$ cat config.mk
export PLATFORM = ihp-sg13g2
export DESIGN_NAME = control_sequencer
export DESIGN_NICKNAME = d
export VERILOG_FILES = /design/src/rtl/control_sequencer.sv
export SDC_FILE = /design/constraint.sdc
export NUM_CORES = 1
export LEC_CHECK = 0
export BUFFER_PORTS_ARGS = -buffer_cell sg13g2_buf_2
export CELL_PAD_IN_SITES_DETAIL_PLACEMENT = 1
export CELL_PAD_IN_SITES_GLOBAL_PLACEMENT = 2
export CORE_MARGIN = 18
export CORE_UTILIZATION = 31
export CTS_CLUSTER_SIZE = 4
export DETAILED_ROUTE_END_ITERATION = 6
export PLACE_DENSITY_LB_ADDON = 0.1
export SLEW_MARGIN = 5
export SYNTH_ARGS = -nofsm -noshare
export SYNTH_HDL_FRONTEND = slang
export SYNTH_SLANG_ARGS = --single-unit
$ cat constraint.sdc
create_clock -name clock -period 1.2 [get_ports clock]
set_input_delay 0.18 -clock clock [delete_from_list [all_inputs] [get_ports clock]]
set_output_delay 0.18 -clock clock [all_outputs]
set_load 0.01 [all_outputs]
$ cat src/rtl/control_sequencer.sv
// Multi-cycle control sequencer: opcode decode plus memory wait, debounced IN, HALT and interrupt entry.
// Single-cycle ops commit in the cycle they are presented; LW/SW take 1+MEM_LATENCY cycles; IN stalls on Button.
module control_sequencer #(
  parameter int OPCODE_W    = 6,
  parameter int MEM_LATENCY = 1,
  parameter int DEBOUNCE    = 4,
  parameter int INT_ENABLE  = 1,
  parameter int HALT_WAKE   = 0
) (
  input  logic                clock,
  input  logic                reset_n,
  input  logic [OPCODE_W-1:0] Opcode,
  input  logic                Button,
  input  logic                IntReq,
  output logic [2:0]          AluOp,
  output logic                RegDst,
  output logic                MemRead,
  output logic                MemtoReg,
  output logic                MemWrite,
  output logic                ALUSrc,
  output logic                RegWrite,
  output logic                PCFunct,
  output logic                BEQ,
  output logic                BNE,
  output logic                ControlJump,
  output logic                Halt,
  output logic                In,
  output logic                Out,
  output logic                JAL,
  output logic                Disp,
  output logic                savePC,
  output logic                savePCBuffer,
  output logic                setClock,
  output logic                getInterruption,
  output logic                EnableClock,
  output logic                IntSave,
  output logic                IntJump,
  output logic                IllegalOp,
  output logic [3:0]          State
);

  localparam int CNT_W = (MEM_LATENCY > 1) ? $clog2(MEM_LATENCY + 1) : 1;
  localparam int DEB_W = (DEBOUNCE > 1) ? $clog2(DEBOUNCE) : 1;
  localparam bit MEM_MC = (MEM_LATENCY > 0);
  localparam bit INT_ON = (INT_ENABLE != 0);
  localparam bit WAKE_ON = (HALT_WAKE != 0) && (INT_ENABLE != 0);

  typedef enum logic [3:0] {
    BOOT       = 4'd0,
    RUN        = 4'd1,
    MEM_WAIT   = 4'd2,
    IN_WAIT    = 4'd3,
    IN_COMMIT  = 4'd4,
    IN_RELEASE = 4'd5,
    HALTED     = 4'd6,
    INT_SAVE   = 4'd7,
    INT_JUMP   = 4'd8
  } state_e;

  typedef struct packed {
    logic [2:0] alu_op;
    logic       reg_dst;
    logic       mem_read;
    logic       memto_reg;
    logic       mem_write;
    logic       alu_src;
    logic       reg_write;
    logic       pc_funct;
    logic       beq;
    logic       bne;
    logic       jump;
    logic       halt;
    logic       in_op;
    logic       out_op;
    logic       jal;
    logic       disp;
    logic       save_pc;
    logic       save_pcbuf;
    logic       set_clock;
    logic       get_int;
    logic       en_clk;
    logic       int_save;
    logic       int_jump;
    logic       illegal;
  } ctrl_t;

  function automatic ctrl_t decode(input logic [5:0] op, input logic legal);
    ctrl_t c;
    c          = '0;
    c.pc_funct = 1'b1;
    if (!legal) begin
      c.illegal = 1'b1;
    end else begin
      case (op)
        6'h00: begin c.reg_write = 1'b1; c.alu_op = 3'd2; end
        6'h23: begin
          c.reg_write = 1'b1; c.mem_read = 1'b1; c.memto_reg = 1'b1;
          c.alu_src   = 1'b1; c.reg_dst  = 1'b1;
        end
        6'h2B: begin
          c.mem_write = 1'b1; c.memto_reg = 1'b1; c.alu_src = 1'b1; c.reg_dst = 1'b1;
        end
        6'h08, 6'h09, 6'h0C, 6'h0D, 6'h0A, 6'h2D: begin
          c.reg_write = 1'b1; c.alu_src = 1'b1; c.reg_dst = 1'b1;
          case (op)
            6'h09:   c.alu_op = 3'd1;
            6'h0C:   c.alu_op = 3'd3;
            6'h0D:   c.alu_op = 3'd4;
            6'h0A:   c.alu_op = 3'd5;
            6'h2D:   c.alu_op = 3'd6;
            default: c.alu_op = 3'd0;
          endcase
        end
        6'h04: begin c.beq = 1'b1; c.alu_op = 3'd1; end
        6'h05: begin c.bne = 1'b1; c.alu_op = 3'd1; end
        6'h1F: begin c.reg_write = 1'b1; c.reg_dst = 1'b1; c.in_op = 1'b1; end
        6'h1E: c.out_op = 1'b1;
        6'h02: c.jump = 1'b1;
        6'h03: begin c.reg_write = 1'b1; c.jump = 1'b1; c.jal = 1'b1; end
        6'h3F: begin c.halt = 1'b1; c.pc_funct = 1'b0; end
        6'h3E: c.disp = 1'b1;
        6'h24: begin c.reg_write = 1'b1; c.reg_dst = 1'b1; c.save_pc = 1'b1; end
        6'h34: begin c.reg_write = 1'b1; c.reg_dst = 1'b1; c.save_pcbuf = 1'b1; end
        6'h01: c.set_clock = 1'b1;
        6'h06: begin c.reg_write = 1'b1; c.reg_dst = 1'b1; c.get_int = 1'b1; end
        default: c.illegal = 1'b1;
      endcase
    end
    return c;
  endfunction

  state_e           state_q, state_d;
  logic [CNT_W-1:0] cnt_q, cnt_d;
  logic [DEB_W-1:0] deb_q, deb_d;
  logic             mask_q, mask_d;
  logic             lw_q, lw_d;
  logic             pend_q, pend_d;

  ctrl_t ctl, dec, dec_mem, dec_in;
  logic  hi_zero;
  logic  int_ok;

  always_comb begin
    hi_zero = ((Opcode >> 6) == '0);
    dec     = decode(Opcode[5:0], hi_zero);
    dec_mem = decode(lw_q ? 6'h23 : 6'h2B, 1'b1);
    dec_in  = decode(6'h1F, 1'b1);
    int_ok  = INT_ON && IntReq && !mask_q;

    state_d = state_q;
    cnt_d   = cnt_q;
    deb_d   = deb_q;
    mask_d  = mask_q;
    lw_d    = lw_q;
    pend_d  = pend_q;
    ctl     = '0;

    case (state_q)
      BOOT: state_d = RUN;
      RUN: begin
        ctl = dec;
        if (dec.halt) begin
          state_d = HALTED;
        end else if (MEM_MC && (dec.mem_read || dec.mem_write)) begin
          ctl.reg_write = 1'b0;
          ctl.mem_write = 1'b0;
          cnt_d         = CNT_W'(MEM_LATENCY);
          lw_d          = dec.mem_read;
          state_d       = MEM_WAIT;
        end else if (dec.in_op) begin
          ctl.reg_write = 1'b0;
          deb_d         = '0;
          state_d       = IN_WAIT;
        end else begin
          ctl.en_clk = 1'b1;
          if (dec.get_int) mask_d = 1'b0;
          if (int_ok) state_d = INT_SAVE;
        end
      end
      MEM_WAIT: begin
        ctl           = dec_mem;
        ctl.reg_write = 1'b0;
        ctl.mem_write = 1'b0;
        if (cnt_q == CNT_W'(1)) begin
          ctl.reg_write = lw_q;
          ctl.mem_write = !lw_q;
          ctl.en_clk    = 1'b1;
          state_d       = int_ok ? INT_SAVE : RUN;
        end else begin
          cnt_d = cnt_q - CNT_W'(1);
        end
      end
      IN_WAIT: begin
        ctl           = dec_in;
        ctl.reg_write = 1'b0;
        if (!Button) begin
          deb_d = '0;
        end else if (deb_q == DEB_W'(DEBOUNCE - 1)) begin
          deb_d   = '0;
          state_d = IN_COMMIT;
        end else begin
          deb_d = deb_q + DEB_W'(1);
        end
      end
      IN_COMMIT: begin
        ctl        = dec_in;
        ctl.en_clk = 1'b1;
        pend_d     = int_ok;
        state_d    = IN_RELEASE;
      end
      // An interrupt taken at IN commit is deferred until the button is released.
      IN_RELEASE: begin
        if (!Button) begin
          state_d = pend_q ? INT_SAVE : RUN;
          pend_d  = 1'b0;
        end
      end
      HALTED: begin
        ctl.halt = 1'b1;
        if (WAKE_ON && IntReq) state_d = INT_SAVE;
      end
      INT_SAVE: begin
        ctl.int_save = 1'b1;
        state_d      = INT_JUMP;
      end
      INT_JUMP: begin
        ctl.int_jump = 1'b1;
        ctl.en_clk   = 1'b1;
        mask_d       = 1'b1;
        state_d      = RUN;
      end
      default: state_d = BOOT;
    endcase
  end

  always_ff @(posedge clock or negedge reset_n) begin
    if (!reset_n) begin
      state_q <= BOOT;
      cnt_q   <= '0;
      deb_q   <= '0;
      mask_q  <= 1'b0;
      lw_q    <= 1'b0;
      pend_q  <= 1'b0;
    end else begin
      state_q <= state_d;
      cnt_q   <= cnt_d;
      deb_q   <= deb_d;
      mask_q  <= mask_d;
      lw_q    <= lw_d;
      pend_q  <= pend_d;
    end
  end

  assign AluOp           = ctl.alu_op;
  assign RegDst          = ctl.reg_dst;
  assign MemRead         = ctl.mem_read;
  assign MemtoReg        = ctl.memto_reg;
  assign MemWrite        = ctl.mem_write;
  assign ALUSrc          = ctl.alu_src;
  assign RegWrite        = ctl.reg_write;
  assign PCFunct         = ctl.pc_funct;
  assign BEQ             = ctl.beq;
  assign BNE             = ctl.bne;
  assign ControlJump     = ctl.jump;
  assign Halt            = ctl.halt;
  assign In              = ctl.in_op;
  assign Out             = ctl.out_op;
  assign JAL             = ctl.jal;
  assign Disp            = ctl.disp;
  assign savePC          = ctl.save_pc;
  assign savePCBuffer    = ctl.save_pcbuf;
  assign setClock        = ctl.set_clock;
  assign getInterruption = ctl.get_int;
  assign EnableClock     = ctl.en_clk;
  assign IntSave         = ctl.int_save;
  assign IntJump         = ctl.int_jump;
  assign IllegalOp       = ctl.illegal;
  assign State           = state_q;

endmodule

$ cat ihp-sg13g2_excerpts/config.mk
# Some lines of ihp-sg13g2/config.mk
# A value set with ?= is a default, which the design's own settings replace.
export DONT_USE_CELLS += \
sg13g2_lgcp_1 \
sg13g2_sighold \
sg13g2_slgcp_1 \
sg13g2_dfrbp_2
export CORE_MARGIN ?= 17.5
export PLACE_DENSITY ?= 0.65
export MIN_ROUTING_LAYER    ?= Metal2
export MAX_ROUTING_LAYER    ?= Metal5
$ cat ihp-sg13g2_excerpts/tech.lef
# Some lines of ihp-sg13g2/lef/sg13g2_tech.lef
LAYER Metal1
  TYPE ROUTING ;
  DIRECTION HORIZONTAL ;
  PITCH 0.42 ;
  WIDTH 0.16 ;
END Metal1
LAYER Metal2
  TYPE ROUTING ;
  DIRECTION VERTICAL ;
  PITCH 0.48 ;
  WIDTH 0.20 ;
END Metal2
LAYER Metal3
  TYPE ROUTING ;
  DIRECTION HORIZONTAL ;
  PITCH 0.42 ;
  WIDTH 0.20 ;
END Metal3
LAYER Metal4
  TYPE ROUTING ;
  DIRECTION VERTICAL ;
  PITCH 0.48 ;
  WIDTH 0.20 ;
END Metal4
LAYER Metal5
  TYPE ROUTING ;
  DIRECTION HORIZONTAL ;
  PITCH 0.42 ;
  WIDTH 0.20 ;
END Metal5
# Some lines of ihp-sg13g2/lef/sg13g2_stdcell.lef
SITE CoreSite
  CLASS CORE ;
  SIZE 0.48 BY 3.78 ;
END CoreSite
$ cat ihp-sg13g2_excerpts/setRC.tcl
# Some lines of ihp-sg13g2/setRC.tcl
# kohm/um and pF/um, for estimates until the routed wires are extracted.
set_layer_rc -layer Metal2 -resistance 2.53519E-03 -capacitance 1.69121E-04
set_layer_rc -layer Metal3 -resistance 1.54329E-03 -capacitance 1.82832E-04
set_layer_rc -layer Metal4 -resistance 6.31424E-04 -capacitance 1.66454E-04
set_layer_rc -layer Metal5 -resistance 6.84051E-04 -capacitance 8.57431E-05
set_wire_rc -signal -resistance 2.07259E-03 -capacitance 1.73072E-04
set_wire_rc -clock -resistance 2.48603E-03 -capacitance 1.44812E-04
$ cat ihp-sg13g2_excerpts/cells.lib
/* Parts of the Liberty data used for synthesis and timing (excerpt, values as in the source).
   Cells: for some kinds of gate, the type with the most instances after synthesis of run 1. Some
   cells of the worst setup path after layout of run 1 are included. Some of that path's arcs have
   their delay table, with only the index points near the path's slews and loads. Other cells,
   attributes and tables are omitted. */
/* ihp-sg13g2/lib/sg13g2_stdcell_typ_1p20V_25C.lib */
library (sg13g2_stdcell_typ_1p20V_25C) {
  delay_model : table_lookup;
  capacitive_load_unit (1,pf);
  leakage_power_unit : "1pW";
  time_unit : "1ns";
  voltage_unit : "1V";
  nom_temperature : 25;
  nom_voltage : 1.2;
  operating_conditions (sg13g2_stdcell_typ_1p20V_25C) {
    process : 1;
    temperature : 25;
    voltage : 1.2;
  }
  lu_table_template (TIMING_DELAY_7x7ds1) {
    variable_1 : input_net_transition;
    variable_2 : total_output_net_capacitance;
  }
  cell (sg13g2_buf_2) {
    area : 9.072;
    pin (X) {
      direction : "output";
      function : "A";
      timing () {
        related_pin : "A";
        timing_sense : positive_unate;
        timing_type : combinational;
        cell_rise (TIMING_DELAY_7x7ds1) {
          index_1 ("0.0966, 0.174");
          index_2 ("0.001, 0.0468");
          values ( \
            "0.0935084, 0.164723", \
            "0.117733, 0.190429" \
          );
        }
      }
    }
    pin (A) {
      direction : "input";
      capacitance : 0.00261926;
    }
  }
  cell (sg13g2_dfrbpq_2) {
    area : 50.8032;
    pin (Q) {
      direction : "output";
      function : "IQ";
      timing () {
        related_pin : "CLK";
        timing_sense : non_unate;
        timing_type : rising_edge;
        cell_rise (TIMING_DELAY_7x7ds1) {
          index_1 ("0.0186, 0.0966, 0.174");
          index_2 ("0.001, 0.0468");
          values ( \
            "0.167479, 0.239245", \
            "0.205028, 0.276785", \
            "0.230715, 0.302456" \
          );
        }
      }
    }
    pin (CLK) {
      direction : "input";
      capacitance : 0.00277906;
    }
    pin (D) {
      direction : "input";
      capacitance : 0.00142328;
    }
    pin (RESET_B) {
      direction : "input";
      capacitance : 0.00513072;
    }
    ff (IQ,IQN) {
      clear : "RESET_B'";
      clocked_on : "CLK";
      next_state : "D";
    }
  }
  cell (sg13g2_nand2_2) {
    area : 10.8864;
    pin (Y) {
      direction : "output";
      function : "!(A*B)";
      timing () {
        related_pin : "B";
        timing_sense : negative_unate;
        timing_type : combinational;
        cell_fall (TIMING_DELAY_7x7ds1) {
          index_1 ("0.0966, 0.174");
          index_2 ("0.001, 0.0468, 0.078");
          values ( \
            "0.0573555, 0.170153, 0.237361", \
            "0.0707263, 0.201703, 0.271956" \
          );
        }
      }
    }
    pin (A) {
      direction : "input";
      capacitance : 0.00559162;
    }
    pin (B) {
      direction : "input";
      capacitance : 0.00571313;
    }
  }
  cell (sg13g2_nand2b_1) {
    area : 9.072;
    cell_leakage_power : 128.618;
    pin (Y) {
      direction : "output";
      function : "!(!A_N*B)";
    }
    pin (A_N) {
      direction : "input";
      capacitance : 0.00224218;
    }
    pin (B) {
      direction : "input";
      capacitance : 0.00302537;
    }
  }
  cell (sg13g2_nor2_1) {
    area : 7.2576;
    cell_leakage_power : 82.9235;
    pin (Y) {
      direction : "output";
      function : "!(A+B)";
    }
    pin (A) {
      direction : "input";
      capacitance : 0.00304068;
    }
    pin (B) {
      direction : "input";
      capacitance : 0.00291906;
    }
  }
  cell (sg13g2_nor2b_2) {
    area : 12.7008;
    pin (Y) {
      direction : "output";
      function : "!(A+!B_N)";
      timing () {
        related_pin : "B_N";
        timing_sense : positive_unate;
        timing_type : combinational;
        cell_rise (TIMING_DELAY_7x7ds1) {
          index_1 ("0.0186, 0.0966, 0.174");
          index_2 ("0.001, 0.0468, 0.078");
          values ( \
            "0.0785573, 0.213982, 0.30378", \
            "0.116584, 0.252127, 0.34221", \
            "0.14183, 0.278166, 0.368214" \
          );
        }
      }
    }
    pin (A) {
      direction : "input";
      capacitance : 0.00567165;
    }
    pin (B_N) {
      direction : "input";
      capacitance : 0.00268047;
    }
  }
  cell (sg13g2_o21ai_1) {
    area : 9.072;
    cell_leakage_power : 126.64;
    pin (Y) {
      direction : "output";
      function : "!((A1+A2)*B1)";
    }
    pin (A1) {
      direction : "input";
      capacitance : 0.00337155;
    }
    pin (A2) {
      direction : "input";
      capacitance : 0.0033406;
    }
    pin (B1) {
      direction : "input";
      capacitance : 0.00320963;
    }
  }
}
# The excerpt's cells in the synthesized netlist of run 1
# synth_cells_by_type
cell_type	count	total_area_um2
nor2_1	25	181.4
o21ai_1	21	190.5
nand2b_1	16	145.2
buf_2	5	45.4
nor2b_2	2	25.4
nand2_2	1	10.9
other types (24)	136	1752.3
all cells	206	2351.0

# Cell delays on the worst setup path of the routed design of run 1
# With extracted wires. A load is pins plus wire; the timer also models wire resistance, so a delay can differ from the table's value at that load.
# layout_path_start
path_kind	register to output
launch_clk_at_ns	0.1661
# layout_arcs
cell_type	pins	edges	wire_delay_in_ns	input_slew_ns	load_pF	cell_delay_ns	t_out_ns
dfrbpq_2	CLK to Q	rise to rise	0.0000	0.0379	0.0140	0.1971	0.3632
nor2b_2	B_N to Y	rise to rise	0.0001	0.0418	0.0209	0.1485	0.5118
nand2_2	B to Y	rise to fall	0.0005	0.1024	0.0099	0.0806	0.5929
buf_1	A to X	fall to fall	0.0000	0.0521	0.0105	0.0904	0.6833
buf_8	A to X	fall to fall	0.0001	0.0418	0.0212	0.0812	0.7646
buf_8	A to X	fall to fall	0.0002	0.0239	0.0503	0.0826	0.8474
nor4_2	C to Y	fall to rise	0.0006	0.0332	0.0086	0.1414	0.9894
buf_2	A to X	rise to rise	0.0001	0.1348	0.0136	0.1251	1.1146
# layout_path_end
arrival_time_ns	1.1148
required_time_ns	1.0200
setup_slack_ns	-0.0948

==> results of run 1 <==
-- cells by family after synthesis --
kind of cell    synth area share, %
compound gates                22.82
xor+xnor                      2.470
buf+inv                       9.415
flops                         20.84
mux                           2.315
simple gates                  42.14
-- layer usage --
| layer | vias up | track usage [%] | routed length [um] |
|---|---|---|---|
| Metal1 | 930 | - | - |
| Metal3 | 59 | 9.258 | 3072 |
| Metal2 | 850 | 19.93 | 4384 |
| Metal4 | 0 | 0.2139 | 464 |
| Metal5 | - | 0 | 0 |
-- through the flow --
stage          cells  TNS, ps  total power (W)  utilization (%)
4_1_cts          293   -614.1         0.002505            45.03
5_1_grt          305    -2515         0.002930            48.18
3_3_place_gp     276        0         0.002133            40.96
6_report         305   -909.8         0.002729            48.18
3_5_place_dp     276   -44.92         0.002180            40.96
2_1_floorplan    206   -7.212         0.001630                -
-- how the worst min path moves through the flow --
stage,to,slack [ps],cells after the start
2_1_floorplan,pend_q$_DFFE_PN0P_,270,2
3_3_place_gp,deb_q[1]$_DFFE_PN0P_,290,2
3_5_place_dp,pend_q$_DFFE_PN0P_,300,2
4_1_cts,State[0]$_DFFE_PN0P_,220,1
5_1_grt,State[3]$_DFFE_PN0P_,220,1
6_report,State[0]$_DFFE_PN0P_,220,1
-- cells in the mapped netlist (all sizes together) --
library cell	n	area share [%]
nor2	26	8.2
o21ai	21	8.1
buf	18	7.3
nand2	17	5.4
nand2b	16	6.2
nor4	13	6.5
a22oi	12	5.5
a21oi	11	4.2
dfrbpq	10	21
inv	9	2.1
nor2b	9	3.8
a21o	8	4.3
and2	6	2.3
nand3	6	2.3
nor3	4	1.5
xnor2	4	2.5
mux2	3	2.3
nand4	3	1.4
or2	3	1.2
and4	2	1.2
or3	2	1.1
a221oi	1	0.62
and3	1	0.54
nand3b	1	0.54
-- sequential cells by signal, summed over array words and instances (netlist names) --
name and cells:
pend_q 1, cnt_q 1, State 4, deb_q 2, mask_q 1, lw_q 1
-- power by group through the flow --
stage	Sequential, W	Combinational [W]	Clock [W]
2_1_floorplan	0.000733	0.000897	0
3_3_place_gp	0.000733	0.00140	0
3_5_place_dp	0.000740	0.00144	0
4_1_cts	0.000736	0.00161	0.000161
5_1_grt	0.000765	0.00199	0.000175
6_report	0.000751	0.00182	0.000159
-- critical path, cell delays in order, from the launching register on --
cell and delay, ps:
sg13g2_dfrbpq_2 200, sg13g2_nor2b_2 150, sg13g2_nand2_2 80, sg13g2_buf_1 90
sg13g2_buf_8 80, sg13g2_buf_8 80, sg13g2_nor4_2 140, sg13g2_buf_2 130
-- timing repair --
item                                   in CTS  in global routing
setup endpoints to repair                  27                 29
gates resized for setup                    22                 29
hold buffers                                0                  0
pin swaps                                   8                 15
setup buffers                              14                 13
endpoints found under the hold margin       0                  0
-- area by class of cell --
cell class              instances  area, um^2
inverters                       9       50.80
multi-input cells             169        1796
repair buffers                114        1074
clock buffers                   3       43.55
fillers                       578        3723
flip-flops and latches         10       497.1
==> reports/metrics.cfg, run 1 <==
[setup_path]
cp_max_fo=7
worstPathRequired_ps=1020
endpoint=AluOp[1]
critical_path.reg2reg.startpoint=State[0]$_DFFE_PN0P_
launching_instance_or_port_of_the_critical_path=State[0]$_DFFE_PN0P_
reg2reg_to=State[0]$_DFFE_PN0P_
r2r_slack_ps=30
rr_worst_depth=7
critPathLaunchType=flip-flop
worst_setup_ep_type=output pin
critical_path_class=flip-flop to output pin
timing.critical_path.arrival_ps=1110

[place]
placedInstanceArea_um2=2943
io_buffer_count=39
post-place-ws_ps=-14.75
detailedPlacementHpwl_um=6365
gpl.final_weighted_congestion=0.5054

[global_routing]
grt_pass1_wl_um=12320
gr-total-overflow=0
grt_max_degree=9
global_route.usage.total_pct=6.995
grt_antenna_before_repair=0
grt_pass1_vias=1856

[clocking]
tritoncts.num_buffers=3
cts.sink_count=10
clock_path_buffers=2
cts_tree=done
h-tree-depth=1
worstSkewPairLatency_ps=170
cts_root_buffer=sg13g2_buf_4
path_clk_slew_ps=40

[outcome]
outcome=finished, violations left
failing_checks=negative setup slack

[timing]
finalWorstSetupSlack_ps=-94.79
fmaxAchievable_mhz=772.3
timing.final.crit_period_ps=1295
timing.final.crit_share_pct=107.9
tightest_slew_ps=210.2
slew_viol_final=0
relSlewSlack_pct=91.62
finalHoldViolCount=0
finalSetupViolCount=18
final.setup_skew_ps=1.341
hold_ws_ps=217.7
drv_fanout=0
grt_setup_unrepaired=yes

[power]
power.ir.vdd_worst_mv=4.641
power.density_cell_area_nw_per_um2=788.4
static-leakage-power_nw=218.6
power.combinational.fraction_pct=66.7
power_switching_share_pct=38.85
switching_power_w=0.001060
cellInternalPower_w=0.001669
share_seq_of_total_power_pct=27.5
pwr-share-clk_pct=5.8

[detailed_routing]
drt_first_iter_violations=114
route.detailed.drc=0
avgViaCountPerCell=6.030
ant_nets=0
wl_per_cell_um=25.97
dr.pass1.iters=4
dr_total_vias=1839
wirelength_um=7921

[floorplan]
floorplan.die.width_um=123.1
rows=22
die-area_um2=15150
boundaryPins=40
chipHeight_um=123.1
initial_utilization_pct=32.73
n_tap_cell=0
core_region_area_um2=7185

[cells_and_area]
antenna_cells_inserted=0
design.final.nets=317
stdcell_area_um2=3462
layout.cells.most_common_list=sg13g2_buf_1, sg13g2_buf_2, sg13g2_nor2_1, sg13g2_o21ai_1
area.growth.synth_to_final_pct=47.22
drive_above_1_share_pct=31.80
mostFrequentLayoutCell=sg13g2_buf_1

[yosys]
ys_types=30
synthCells=206
post_synthesis_instance_area_um2=2351
synth-seq-cells=10
syn-mean-instance-area_um2=11.41
synthesis.yosys.warnings=1
yosysSeqAreaShare_pct=20.84
synth.net_count=216

[min_path]
hold_path.class=input port to async pin

[job]
max_cap_violations=0

(Power assumes the default switching activity.)
==> inputs of run 2 (changes only) <==
--- a/config.mk
+++ b/config.mk
@@ -13,6 +13,7 @@
 export CTS_CLUSTER_SIZE = 4
 export DETAILED_ROUTE_END_ITERATION = 6
 export PLACE_DENSITY_LB_ADDON = 0.1
+export SKIP_CTS_REPAIR_TIMING = 1
 export SLEW_MARGIN = 5
 export SYNTH_ARGS = -nofsm -noshare
 export SYNTH_HDL_FRONTEND = slang
==> run 2 against run 1 <==
Net effect: the flow still finishes with violations (negative setup slack); combinational power down 6%; final cell count down 3.3%; sequential power shrank 2%; register-to-register slack improved by 30 ps; sequential cell count stayed put; critical path type unchanged; power fell by 4.5%; routed wire length up 0.19%; sequential share of layout area is 0.090 points lower.
==> reports/metrics.cfg, run 2 (synthesized netlist as in run 1, its figures left out) <==
[floorplan]
initial_utilization_pct=32.73
core_region_area_um2=7185
chipHeight_um=123.1
n_tap_cell=0
die-area_um2=15150
floorplan.die.width_um=123.1
boundaryPins=40
rows=22

[cells_and_area]
stdcell_area_um2=3433
area.sequential_um2=489.9
multi_input_comb_area_um2=1811
antenna_cells_inserted=0
layout.filler_cells=567
area.growth.synth_to_final_pct=45.99
largest_register_ffs=4
postLayoutCoreUtil_pct=47.78
design.final.nets=307
drive_above_1_share_pct=33.22
layout.cells.most_common_list=sg13g2_buf_2, sg13g2_buf_1, sg13g2_o21ai_1, sg13g2_nor2_1, sg13g2_nand2_1
mostFrequentLayoutCell=sg13g2_buf_2

[power]
power.ir.vdd_worst_mv=4.901
power.density_cell_area_nw_per_um2=759.1
overall_power_after_layout_w=0.002606
static-leakage-power_nw=223.3

[detailed_routing]
dr_total_vias=1833
drt_first_iter_violations=110
metal4RoutedLength_um=266
ant_nets=0
dr.pass1.iters=4
dr_wl_metal3_um=3097
route.detailed.drc=0
wl_per_cell_um=26.90
wirelength_um=7936
wirelength_metal2_um=4571
avgViaCountPerCell=6.214

[setup_path]
worstPathBufferInverterCount=1
worst_path_max_delay_cell=sg13g2_or3_1
cp_max_fo=5
launching_instance_or_port_of_the_critical_path=State[0]$_DFFE_PN0P_
worstPathRequired_ps=1020
r2r_slack_ps=60
critPathLaunchType=flip-flop
path_cells=nor2b_2, nand2_2, or3_1, nor4_2, and2_1, buf_2
critical_path.reg2reg.startpoint=State[0]$_DFFE_PN0P_
rr_worst_depth=6
endpoint=JAL
reg2reg_to=State[0]$_DFFE_PN0P_
timing.critical_path.arrival_ps=1130
path_depth=6
critical_path_class=flip-flop to output pin
slowest_stage_delay_on_critical_path_ps=200
critPathTopFamily=simple AND/OR/NAND/NOR gates
worst_setup_ep_type=output pin

[global_routing]
grt_max_degree=9
grt_pass1_vias=1786
grt_antenna_before_repair=0
grt_pass1_wl_um=11990
global_route.usage.total_pct=6.811
gr-total-overflow=0

[job]
max_cap_violations=0

[place]
io_buffer_count=39
gpl.final_weighted_congestion=0.5054
placedInstanceArea_um2=2943
detailedPlacementHpwl_um=6365

[clocking]
h-tree-depth=1
cts.sink_count=10
worstSkewPairLatency_ps=170
tritoncts.num_buffers=3
cts_root_buffer=sg13g2_buf_4
path_clk_slew_ps=40
clock_path_buffers=2
cts_tree=done

[timing]
finalWorstSetupSlack_ps=-109.4
final.setup_skew_ps=0.1758
timing.final.crit_share_pct=109.1
timing.final.crit_period_ps=1309
drv_fanout=0
finalSetupViolCount=14
slew_viol_final=0
fmaxAchievable_mhz=763.7
finalHoldViolCount=0
tightest_slew_ps=220.0
relSlewSlack_pct=91.22
hold_ws_ps=221.4
grt_setup_unrepaired=yes

[min_path]
hold_path.class=input port to async pin

[outcome]
outcome=finished, violations left
failing_checks=negative setup slack

## run 2: stage by stage
step | setup WS, ps | TNS (ps) | instances
2_1_floorplan | -7.212 | -7.212 | 206
3_3_place_gp | 1.441 | 0 | 276
3_5_place_dp | -14.75 | -44.92 | 276
4_1_cts | -157.7 | -2149 | 279
5_1_grt | -182.6 | -2095 | 295
6_report | -109.4 | -662.0 | 295
## run 2: final cells by class
cell class                 instances  area share (%)
sequential                        10           14.27
multi-input combinational        169           52.75
timing repair buffer             104           30.18
clock buffer                       3           1.269
inverter                           9           1.533
## run 2: where the power goes
part	internal [W]	total (W)	switching [W]
sequential	0.000661	0.000739	0.0000778
combinational	0.000811	0.00171	0.000896
clock	0.0000915	0.000159	0.0000677
## run 2: metal layers
metal,track usage (%),part of all wire [%]
Metal2,19.35,58
Metal3,9.166,39
Metal4,0.06112,3.4
Metal5,0,0
## run 2: worst min-delay path by stage
stage / start / slack (ps) / cells past startpoint / endpoint
finish: reset_n / 220 / 1 / State[0]$_DFFE_PN0P_
global route: reset_n / 220 / 1 / State[3]$_DFFE_PN0P_
detailed placement: pend_q$_DFFE_PN0P_ / 300 / 2 / pend_q$_DFFE_PN0P_
floorplan: pend_q$_DFFE_PN0P_ / 270 / 2 / pend_q$_DFFE_PN0P_
global placement: deb_q[1]$_DFFE_PN0P_ / 290 / 2 / deb_q[1]$_DFFE_PN0P_
CTS: reset_n / 220 / 1 / State[0]$_DFFE_PN0P_
## run 2: worst register-to-register path, delay by kind of cell (launching register included)
kind	cells	stage delay [ps]
AO/OA/AOI/OAI	2	250
AND/OR/NAND/NOR	2	300
flip-flops	1	190
buffers and inverters	1	130
multiplexers	1	160
